**config.mk**
```make
export PLATFORM = ihp-sg13g2
export DESIGN_NAME = regfile_wb_arbiter
export DESIGN_NICKNAME = d
export VERILOG_FILES = /design/src/rtl/regfile_wb_arbiter.sv
export SDC_FILE = /design/constraint.sdc
export NUM_CORES = 1
export LEC_CHECK = 0
export BUFFER_PORTS_ARGS = -buffer_cell sg13g2_buf_1
export CORE_MARGIN = 24
export CORE_UTILIZATION = 30
export CTS_CLUSTER_DIAMETER = 150
export DETAILED_ROUTE_END_ITERATION = 12
export PLACE_DENSITY_LB_ADDON = 0.05
export SLEW_MARGIN = 20
export SYNTH_ARGS = -nofsm -noshare
export SYNTH_HDL_FRONTEND = slang
export SYNTH_SLANG_ARGS = --single-unit
export TNS_END_PERCENT = 1
```
**constraint.sdc**
```tcl
create_clock -name clk -period 3.7 [get_ports clk]
set_clock_uncertainty 0.15 [all_clocks]
set_input_delay 0.37 -clock clk [delete_from_list [all_inputs] [get_ports clk]]
set_output_delay 0.37 -clock clk [all_outputs]
set_load 0.01 [all_outputs]
```
**src/rtl/regfile_wb_arbiter.sv**
```systemverilog
// Round-robin arbiter for the register-file write port, with a per-register pending scoreboard.
// Write port is registered (1 cycle after accept); readies are combinational, at most one per cycle, and 0 in reset.
module regfile_wb_arbiter #(
  parameter int DATA_W = 32,
  parameter int ADDR_W = 4,
  parameter int CNT_W  = 16
) (
  input  logic                 clk,
  input  logic                 rst,
  input  logic                 wb0_valid,
  input  logic [ADDR_W-1:0]    wb0_dir,
  input  logic [DATA_W-1:0]    wb0_data,
  output logic                 wb0_ready,
  input  logic                 wb1_valid,
  input  logic [ADDR_W-1:0]    wb1_dir,
  input  logic [DATA_W-1:0]    wb1_data,
  output logic                 wb1_ready,
  input  logic                 mark_valid,
  input  logic [ADDR_W-1:0]    mark_dir,
  input  logic [ADDR_W-1:0]    dirA,
  input  logic [ADDR_W-1:0]    dirB,
  output logic                 busyA,
  output logic                 busyB,
  output logic                 reg_write,
  output logic [ADDR_W-1:0]    dir_WR,
  output logic [DATA_W-1:0]    data_in,
  output logic [2**ADDR_W-1:0] pending,
  output logic [CNT_W-1:0]     conflict_cnt
);

  localparam int NREG = 2**ADDR_W;

  typedef struct packed {
    logic [ADDR_W-1:0] dir;
    logic [DATA_W-1:0] data;
  } wr_t;

  logic             last_grant_q, last_grant_d;
  logic             reg_write_q, reg_write_d;
  wr_t              wr_q, wr_d;
  logic [NREG-1:0]  pending_q, pending_d;
  logic [CNT_W-1:0] cnt_q, cnt_d;

  logic grant0, grant1, xfer;
  wr_t  win;

  // last_grant_q == 1 means req1 won last time, so req0 takes the next conflict.
  always_comb begin
    grant0    = wb0_valid & (~wb1_valid | last_grant_q);
    grant1    = wb1_valid & (~wb0_valid | ~last_grant_q);
    wb0_ready = grant0 & ~rst;
    wb1_ready = grant1 & ~rst;
    xfer      = wb0_ready | wb1_ready;
    win.dir   = wb0_ready ? wb0_dir  : wb1_dir;
    win.data  = wb0_ready ? wb0_data : wb1_data;
  end

  always_comb begin
    reg_write_d  = xfer;
    wr_d         = xfer ? win : wr_q;
    last_grant_d = xfer ? wb1_ready : last_grant_q;

    // Clear first, then mark: a newer producer on the same register keeps it pending.
    pending_d = pending_q;
    if (xfer) begin
      pending_d[win.dir] = 1'b0;
    end
    if (mark_valid) begin
      pending_d[mark_dir] = 1'b1;
    end

    cnt_d = cnt_q;
    if (wb0_valid && wb1_valid && (cnt_q != {CNT_W{1'b1}})) begin
      cnt_d = cnt_q + 1'b1;
    end
  end

  always_ff @(posedge clk) begin
    if (rst) begin
      last_grant_q <= 1'b1;
      reg_write_q  <= 1'b0;
      wr_q         <= '0;
      pending_q    <= '0;
      cnt_q        <= '0;
    end else begin
      last_grant_q <= last_grant_d;
      reg_write_q  <= reg_write_d;
      wr_q         <= wr_d;
      pending_q    <= pending_d;
      cnt_q        <= cnt_d;
    end
  end

  // No bypass: the issue stage sees a clear in the same cycle the data is written.
  assign busyA        = pending_q[dirA];
  assign busyB        = pending_q[dirB];
  assign reg_write    = reg_write_q;
  assign dir_WR       = wr_q.dir;
  assign data_in      = wr_q.data;
  assign pending      = pending_q;
  assign conflict_cnt = cnt_q;

endmodule

```
[Word-level counts from Yosys, hierarchy flattened]
Cells that the tools add are included.
Storage, ports and cells
  register bits after elaboration: 70
  output and inout bits: 73
Cells by class
  add/sub/neg operators: 1
  magnitude comparators: 6
  equality and inequality tests: 1
  muxes and demuxes: 12
  bitwise gates (word level): 14
  reductions and logical operators: 4
Operators with widths (number)
  16-bit two-way mux: 2
  32-bit two-way mux: 1
  4-bit by 5-bit less-than comparator with 1-bit output, second input constant: 4
  16-bit by 1-bit adder with 16-bit output, second input constant: 1
  16-bit AND: 1
  16-bit inequality test, second input constant: 1
  16-bit inverter: 1
  16-bit OR: 1
  1-bit binary-select mux with 4-bit select: 2
  1-bit demux with 4-bit select: 2
  4-bit by 1-bit greater-or-equal comparator with 1-bit output, second input constant: 2
  1-bit AND: 4
  1-bit logical AND: 4
  1-bit two-way mux: 4
  4-bit two-way mux: 1
  1-bit inverter: 4
  1-bit OR: 3

[Logic depth before layout (Yosys ltp)]
Gate-level depths: netlist (run 1).
  depth after elaboration: 14
  gate-level depth with buffers: 8
  depth with buffers taken out: 5

[Least setup slack after synthesis (run 1)]
No wires, ideal clock.
  kind: input-to-output
  from: input dirA[0]
  to: output busyA
  arrival: 0.998 ns
  data required time: 3.180 ns
  path slack: 2.182 ns
  stages: 3
  path through: buf_1 mux4_1 mux4_1
Between the ends
  word-level cells in the longest chain between the ends: 2
Ends and longest elaborated chain
  start: declaration: RTL line 20  | input logic [ADDR_W-1:0] dirA,
  1-bit binary-select mux with 4-bit select: RTL line 95  | assign busyA = pending_q[dirA];
  1-bit two-way mux (not written as such): RTL line 95
  end: declaration: RTL line 22  | output logic busyA,
No other way between the ends. The select of a mux whose other input is x is not followed.

[Worst setup path in the final report (run 1)]
  from: input rst
  to: register wr_q (netlist bit data_in[9])
Between the ends
  word-level cells in the longest chain between the ends: 3
Ends and longest elaborated chain
  start: declaration: RTL line 9  | input logic rst,
  1-bit inverter: RTL line 51, 52
  1-bit AND (on tied branches): RTL line 51, 52
  32-bit two-way mux / 1-bit OR (equally long branches): RTL line 55, 53
  end signal: assignment: RTL line 88  | wr_q <= wr_d;
  end: declaration: RTL line 40  | wr_t wr_q, wr_d;
Parallel ways exist; a longest one is shown, timed or not.
A chain may end at the register's enable or synchronous reset.

==> run summary, run 1 <==
post-synthesis sequential area ratio -> 0.4834
# hold bufs at CTS -> 0
Unique masters post-synth -> 32
n_taps -> 0
fin cells -> 681
max-fanout violation count -> 1
Chip Height -> 201.8 um
number of antenna violations at the first check in global routing -> 0
ant diodes -> 0
WL/cell -> 28.74 um
gr usage total -> 0.06479
total die area -> 40720 sq um
via count -> 3808
R2R Path End -> data_in[9]
area of the mapped netlist -> 7096 sq um
Pins Over Slew Limit -> 0
crit path to -> data_in[9]
clock power share -> 0.431
CTS tree -> done
Fin. Hold Viols -> 0
status -> finished, violations left
Final ANT Viol Nets -> 0
Placer Congestion -> 0.5847
most common flop cell mapped by yosys -> dfrbpq_1
TritonRoute pass-1 iters -> 4
CTS resizes -> 0
clock sink total -> 70
Hold Crit Start -> wb0_data[22]
worst reg2reg path depth -> 8
Max-slew headroom -> 0.8404
die width -> 201.8 um
drt via density -> 5.592
Layout Nets -> 762
worst path arrival time -> 1660 ps
Max Cap Viol -> 0
r2r setup slk -> 2130 ps
ratio of cells with drive above 1 in the final layout -> 0.03965
Cells after Synth -> 430
net switching power -> 0.3758 mW
Worst-Margin Slew -> 400.3 ps
CP endpoint kind -> register
grt total ovfl -> 0
flops & latches, synth -> 70
Metal2 Wirelength -> 10370 um
post-CTS setup buffer count -> 0
Final Power -> 2.156 mW
R2R Path Start -> last_grant_q
Gate power share -> 0.069
final instance area -> 9435 sq um
row cnt -> 40
clock tree buffer depth -> 2
crit path from -> rst
TritonCTS buffer count -> 17
failing checks -> fanout limit
PD cells -> 228.5 nW/um^2
vias in the first global route -> 4106
Placed Area -> 8631 sq um
Req. time, crit path -> 3720 ps
drt drc -> 0
Int Pwr -> 1.780 mW
CP Launch Type -> input port
dpl hpwl -> 16630 um
first-pass GRT wire length -> 29330 um
Flop pwr share -> 0.500
Placed Instances -> 654
Metal4 routed wirelength -> 204 um
Detailed Route WL -> 19570 um
core area -> 23220 sq um
clock root cell -> buf_8
First DRT Iteration DRCs -> 129
PortBufs -> 161
Hold WS -> 117.0 ps
maximum clock rate -> 610.9 MHz
Ports -> 162
Metal3 WL -> 8995 um
Static Leakage -> 889.4 nW
clock latency on the worst-skew pair -> 300 ps
Max FO, Critical Path -> 8
hold path cells -> 3
largest net degree at the start of global routing -> 17
period utilization -> 0.4424
RSZ-0062 raised after global routing -> no
clk slew on worst S/H paths -> 30 ps
switching share of power -> 0.1743
Synthesis Warnings -> 1
Syn Area/Cell -> 16.50 sq um
worst min path class -> input port to register
Post-Route Setup TNS -> 0 ps
CTS H-tree depth -> 4
worst vdd ir -> 4.389 mV
Crit Path Class -> input port to register
Initial Util -> 0.3055
Final setup viols -> 0
area delta synth->final -> 32.96%
Period minus WS final -> 1637 ps
-- final cells by class --
cell class	instances	area, sq um
repair buffers	190	1379
tie cells	70	508.0
fillers	1538	13790
multi-input cells	306	3215
clock buffers	17	749.3
clock inverters	10	54.43
flip-flops and latches	70	3429
inverters	18	99.79
-- critical path: stages --
cell     delay (ps)
buf_1           130
nor2b_1          90
and2_1          160
buf_1           160
buf_1           180
buf_1           180
buf_1           190
a22oi_1         110
a21oi_1          80
-- worst min-delay path by stage --
| stage | endpoint | slack, ps |
|---|---|---|
| floorplan | data_in[0] | 140 |
| global placement | data_in[22] | 120 |
| detailed placement | data_in[22] | 120 |
| CTS | data_in[12] | 100 |
| global route | data_in[1] | 100 |
| finish | data_in[22] | 120 |
-- flip-flops by register name, summed over array words and instances (netlist names) --
name          count
pending          16
data_in          32
reg_write         1
last_grant_q      1
dir_WR            4
conflict_cnt     16
-- placed cells by master, fill, tap and decap left out, types with 2 or more instances in the layout --
cell	n
nor3_1	21
and2_1	5
nor4_1	2
and4_1	4
a22oi_1	48
or4_1	4
and3_1	3
nand4_1	21
nor2b_1	10
a21oi_2	3
o21ai_1	27
nand3_1	6
a21oi_1	32
nand2_1	77
nand2b_1	3
nor4_2	2
nand2_2	2
inv_1	27
mux2_1	4
tiehi	70
buf_1	190
mux4_1	10
a221oi_1	4
buf_16	16
dfrbpq_1	70
nor2_1	12
or3_1	4
-- logic make-up (layout without fill, tap and decap cells) --
family,after synthesis,after routing,synth area share
buf+inv,53,235,0.06266
simple gates,178,178,0.2258
other cells,1,70,0.001023
compound gates,114,114,0.1632
mux,14,14,0.06394
flops,70,70,0.4834
-- power groups by stage --
stage	Clock [mW]	Combinational [mW]	Sequential (mW)
finish	0.930	0.149	1.08
CTS	0.950	0.152	1.08
global placement	0	0.151	1.09
detailed placement	0	0.152	1.09
floorplan	0	0.0819	1.09
global route	0.988	0.169	1.08
-- cell usage after synthesis (10+ instances only) --
cell type / number / share of area
buf_1: 17 / 0.017
nor2_1: 12 / 0.012
inv_1: 17 / 0.013
mux4_1: 10 / 0.054
dfrbpq_1: 70 / 0.48
o21ai_1: 27 / 0.035
a21oi_1: 32 / 0.041
nand4_1: 21 / 0.032
nor2b_1: 10 / 0.013
nand2_1: 77 / 0.079
nor3_1: 21 / 0.027
a22oi_1: 48 / 0.073
-- layer usage --
layer,track usage,up-vias,share of wire
Metal5,0,-,0.00010
Metal4,0,2,0.010
Metal3,0.1065,60,0.46
Metal2,0.1579,1690,0.53
Metal1,-,2056,-
-- metrics by stage --
stage,setup slack [ps],utilization
2_1_floorplan,2182,-
3_3_place_gp,1785,0.3716
3_5_place_dp,1748,0.3716
4_1_cts,2049,0.4063
5_1_grt,1948,0.4063
6_report,2063,0.4063
No activity file was read; power rests on OpenSTA's default activity.
==> run 2: changes to the inputs <==
- ABC_AREA: default -> 1
- clock period: 3.7 -> 1.4 ns (I/O delays scaled with it)
==> run 2 against run 1 <==
Effect of this change: the flow finishes with violations (fanout limit, setup timing); critical path depth is 3 higher; final cell count is 22% higher; routed wire length is 4.6% higher.
==> run summary, run 2 <==
final-layout fill cell count -> 1313
area fraction in compound gates after synthesis -> 0.2051
Hold WS -> 39.25 ps
crit-path cells -> nand2_2 > nor3_2 > nand4_1 > nor3_2 > nand4_1 > nor3_2 > nand3_1 > buf_2 > buf_4 > nand3_1 > nand2_1 > nor2_2
CTS H-tree depth -> 4
worst min path class -> input port to register
synth cell count leaders -> dfrbpq_1 (70), o21ai_1 (58), inv_1 (46)
via count -> 4192
First DRT Iteration DRCs -> 222
drt drc -> 0
register area -> 3438 sq um
Gate power share -> 0.111
switching share of power -> 0.1858
grt total ovfl -> 0
CP endpoint kind -> register
combinational family with the most area after synthesis -> compound AO/OA/AOI/OAI gates
Crit path max-delay family -> simple AND/OR/NAND/NOR gates
Final ANT Viol Nets -> 0
drt via density -> 5.051
failing checks -> fanout limit, setup timing
dpl hpwl -> 16060 um
Initial Util -> 0.3063
post-synthesis sequential area ratio -> 0.5055
clock root cell -> buf_8
Req. time, crit path -> 1420 ps
clock power share -> 0.410
Max-slew headroom -> 0.8804
CP Launch Type -> register
PD cells -> 545.6 nW/um^2
post-synth top area share -> 0.5055
Layout Nets -> 911
clock sink total -> 70
Placer Congestion -> 0.5652
Metal4 routed wirelength -> 433 um
vias in the first global route -> 4440
pre-CTS setup slack -> -273.1 ps
clk slew on worst S/H paths -> 30 ps
most frequent cells in the layout -> buf_1 (208), dlygate4sd3_1 (72), tiehi (70)
Static Leakage -> 765.2 nW
ranking of synthesized cells by area -> dfrbpq_1 (51%), o21ai_1 (7.8%), a21oi_1 (6.0%), nand2_1 (4.5%), a221oi_1 (4.3%)
gr usage total -> 0.07060
CP max stage cell -> dfrbpq_2
Crit Path Class -> register to register
TritonRoute pass-1 iters -> 4
ratio of cells with drive above 1 in the final layout -> 0.09639
ant diodes -> 0
Metal3 WL -> 8340 um
Unique masters post-synth -> 25
max-fanout violation count -> 1
Post-Route Setup TNS -> -3061 ps
Max FO, Critical Path -> 7
Detailed Route WL -> 20480 um
Ports -> 162
Period minus WS final -> 1622 ps
multiplexer share of the synthesized area -> 0
Syn Area/Cell -> 15.14 sq um
Synthesis Warnings -> 1
worst vdd ir -> 21.70 mV
row cnt -> 39
Int Pwr -> 4.909 mW
Worst-Margin Slew -> 299.8 ps
CP Buf/Inv Count -> 2
area taken by multi-input logic gates -> 2925 sq um
Max Cap Viol -> 0
post-synthesis simple-gate area fraction -> 0.1961
Metal2 Wirelength -> 11700 um
n_taps -> 0
clock latency on the worst-skew pair -> 290 ps
TritonCTS buffer count -> 17
area of the mapped netlist -> 6784 sq um
area delta synth->final -> 62.90%
Final Power -> 6.030 mW
most common flop cell mapped by yosys -> dfrbpq_1
Critical Path Max Stage Delay -> 190 ps
net switching power -> 1.120 mW
post-synth top area cell -> dfrbpq_1
core area -> 22150 sq um
die width -> 198.4 um
Flop pwr share -> 0.479
post-CTS setup buffer count -> 0
Fin. Hold Viols -> 0
Pins Over Slew Limit -> 0
first-pass GRT wire length -> 31130 um
clock tree buffer depth -> 2
period utilization -> 1.159
WL/cell -> 24.67 um
CTS tree -> done
PortBufs -> 161
largest net degree at the start of global routing -> 17
flops & latches, synth -> 70
maximum clock rate -> 616.5 MHz
Most common cell on crit path -> nor3_2
xor and xnor area share after synthesis -> 0.02354
most common cell in the netlist -> dfrbpq_1
worst path arrival time -> 1650 ps
number of antenna violations at the first check in global routing -> 0
Final setup viols -> 18
RSZ-0062 raised after global routing -> yes
Largest register FFs -> 32
Cells after Synth -> 448
Chip Height -> 198.4 um
total die area -> 39350 sq um
worst setup margin -> -222.0 ps
leading cell type in the layout, fill and taps excluded -> buf_1
status -> finished, violations left
run 2: area by class of cell:
type	count	share of cell area
flip-flops and latches	70	0.3111
inverters	49	0.02578
multi-input cells	306	0.2647
tie cells	70	0.04597
repair buffers	308	0.2798
clock inverters	10	0.004925
clock buffers	17	0.06781
run 2: logic make-up after synthesis:
kind of cell	after synthesis
xor+xnor	11
compound gates	138
other cells	1
flops	70
simple gates	157
buf+inv	71
run 2: final timing paths:
| kind | startpoint | endpoint | slack (ps) | cells after the start |
|---|---|---|---|---|
| hold / removal | wb1_dir[1] | dir_WR[1] | 40 | 5 |
| setup / recovery | conflict_cnt[1] | conflict_cnt[8] | -220 | 12 |
| hold reg to reg | data_in[12] | data_in[12] | 150 | 2 |
| setup reg to reg | conflict_cnt[1] | conflict_cnt[8] | -220 | 12 |
run 2: per-layer routing:
layer / up-vias / GRT usage / part of all wire
Metal1: 2278 / - / -
Metal3: 79 / 0.1051 / 0.41
Metal5: - / 0 / 0
Metal2: 1835 / 0.1856 / 0.57
Metal4: 0 / 0.0006780 / 0.021
run 2: stage by stage:
step	utilization	instance area (sq um)	std cells
finish	0.4990	11050	830
global route	0.4990	11050	830
CTS	0.4960	10990	830
detailed placement	0.4043	8954	731
global placement	0.4043	8954	731
floorplan	-	7285	517
run 2: power groups by stage:
stage	clock [mW]	combinational, mW	sequential [mW]
floorplan	0	0.243	2.93
global route	2.60	0.751	2.90
detailed placement	0	0.535	2.91
global placement	0	0.534	2.91
finish	2.47	0.670	2.89
CTS	2.51	0.662	2.89
run 2: worst reg2reg max path, stage by stage, from the launching register on:
cell	delay, ps
dfrbpq_2	190
nand2_2	60
nor3_2	90
nand4_1	160
nor3_2	110
nand4_1	150
nor3_2	110
nand3_1	130
buf_2	110
buf_4	90
nand3_1	40
nand2_1	60
nor2_2	50
run 2: what timing repair did:
| item | CTS | global route |
|---|---|---|
| endpoints found under the setup margin | 31 | 65 |
| hold buffers | 72 | 0 |
| resized for setup | 18 | 18 |
| endpoints found under the hold margin | 43 | 0 |
| pin swaps | 0 | 16 |
==> run 3: changes to the inputs <==
- SKIP_LAST_GASP: default -> 1
==> run 3 against run 2 <==
Effect of this change: the run still ends with fanout limit, setup timing unresolved; count of clock-buffer cells in the layout unchanged; non-clock buffer count is the same; via count hardly changed; final cell count is the same; cell area is 1.1% lower; combinational power shrank 3%; sequential share of layout area rose by 0.25 points; critical path depth is the same; flip-flop and latch count did not move; sequential power barely moved; hold slack about the same; routed wire length shrank 0.36%; largest power group unchanged.
==> run summary, run 3 (same netlist as run 2, synthesis figures left out) <==
WL/cell -> 24.58 um
largest net degree at the start of global routing -> 17
Placer Congestion -> 0.5652
post-CTS setup buffer count -> 0
via count -> 4195
Crit Path Class -> register to register
Final ANT Viol Nets -> 0
first-pass GRT wire length -> 31070 um
switching share of power -> 0.1853
Period minus WS final -> 1628 ps
number of antenna violations at the first check in global routing -> 0
Largest register FFs -> 32
area delta synth->final -> 61.17%
ratio of cells with drive above 1 in the final layout -> 0.06145
Placed Area -> 8954 sq um
clk slew on worst S/H paths -> 30 ps
worst vdd ir -> 21.52 mV
drt drc -> 0
ant diodes -> 0
clock power share -> 0.411
Initial Util -> 0.3063
core area -> 22150 sq um
crit path to -> conflict_cnt[7]
Detailed Route WL -> 20400 um
Final setup viols -> 20
CTS H-tree depth -> 4
n_taps -> 0
Max-slew headroom -> 0.8771
row cnt -> 39
die width -> 198.4 um
gr usage total -> 0.07047
CTS tree -> done
Chip Height -> 198.4 um
TritonCTS buffer count -> 17
period utilization -> 1.163
grt total ovfl -> 0
Flop pwr share -> 0.480
net switching power -> 1.113 mW
TritonRoute pass-1 iters -> 4
maximum clock rate -> 614.1 MHz
clock root cell -> buf_8
Pins Over Slew Limit -> 0
dpl hpwl -> 16060 um
crit path from -> conflict_cnt[1]
Max FO, Critical Path -> 7
worst min path class -> input port to register
R2R Path End -> conflict_cnt[7]
Max Cap Viol -> 0
worst path arrival time -> 1650 ps
vias in the first global route -> 4437
Gate power share -> 0.108
max-fanout violation count -> 1
CP Launch Type -> register
Static Leakage -> 768.8 nW
final instance area -> 10930 sq um
drt via density -> 5.054
CP endpoint kind -> register
utilization after layout -> 0.4937
total die area -> 39350 sq um
final-layout fill cell count -> 1320
Layout Nets -> 911
RSZ-0062 raised after global routing -> yes
most frequent cells in the layout -> buf_1 (220), dlygate4sd3_1 (72), dfrbpq_1 (70), tiehi (70), o21ai_1 (58)
clock sink total -> 70
pre-CTS setup slack -> -273.1 ps
R2R Path Start -> conflict_cnt[1]
worst setup margin -> -228.4 ps
Final Power -> 6.007 mW
PD cells -> 549.4 nW/um^2
r2r setup slk -> -230 ps
failing checks -> fanout limit, setup timing
Req. time, crit path -> 1420 ps
First DRT Iteration DRCs -> 211
leading cell type in the layout, fill and taps excluded -> buf_1
Worst-Margin Slew -> 308.3 ps
clock tree buffer depth -> 2
status -> finished, violations left
worst reg2reg path depth -> 12
PortBufs -> 161
clock latency on the worst-skew pair -> 290 ps
Ports -> 162
Fin. Hold Viols -> 0
Int Pwr -> 4.893 mW
[run 3: power groups by stage]
stage / combinational [mW] / sequential (mW) / clock (mW)
after global routing: 0.733 / 2.89 / 2.60
final: 0.651 / 2.89 / 2.47
after CTS: 0.657 / 2.89 / 2.51
after global placement: 0.534 / 2.91 / 0
after detailed placement: 0.535 / 2.91 / 0
after floorplan: 0.243 / 2.93 / 0
[run 3: area by class of cell]
cell class                 count  area [sq um]  area share
sequential                    70          3429      0.3136
timing repair buffer         308          3028      0.2770
multi-input combinational    306          2881      0.2635
clock buffer                  17         749.3     0.06854
tie                           70         508.0     0.04647
inverter                      49         283.0     0.02589
clock inverter                10         54.43    0.004978
[run 3: per-stage QoR]
stage,hold slack (ps),TNS [ps],cells
6_report,39.50,-3357,830
3_3_place_gp,138.1,-3442,731
3_5_place_dp,140.8,-5165,731
4_1_cts,23.19,-4282,830
2_1_floorplan,108.4,-6317,517
5_1_grt,36.59,-11290,830
[run 3: layer usage]
layer,vias up,GRT usage,wire (um)
Metal4,0,0.0006780,401
Metal1,2276,-,-
Metal5,-,0,0
Metal2,1836,0.1849,11670
Metal3,83,0.1053,8333
[run 3: what timing repair did]
action / CTS / global route
gates resized for setup: 0 / 0
endpoints found under the setup margin: 31 / 65
hold buffers: 72 / 0
endpoints found under the hold margin: 43 / 0
[run 3: worst min-delay path by stage]
stage          slack, ps           to  cells after the start   startpoint
2_1_floorplan        110  pending[10]                      2  mark_dir[3]
3_3_place_gp         140  data_in[12]                      2  data_in[12]
3_5_place_dp         140  data_in[12]                      2  data_in[12]
4_1_cts               20    dir_WR[1]                      5   wb1_dir[1]
5_1_grt               40    dir_WR[1]                      5   wb1_dir[1]
6_report              40    dir_WR[1]                      5   wb1_dir[1]
[run 3: worst max-delay path, cell delays in order (launching register included)]
cell	delay [ps]
dfrbpq_1	190
nand2_2	60
nor3_2	90
nand4_1	160
nor3_2	110
nand4_1	150
nor3_2	110
nand3_1	130
buf_1	110
buf_4	90
nand3_1	40
nand2_1	60
nor2_1	60
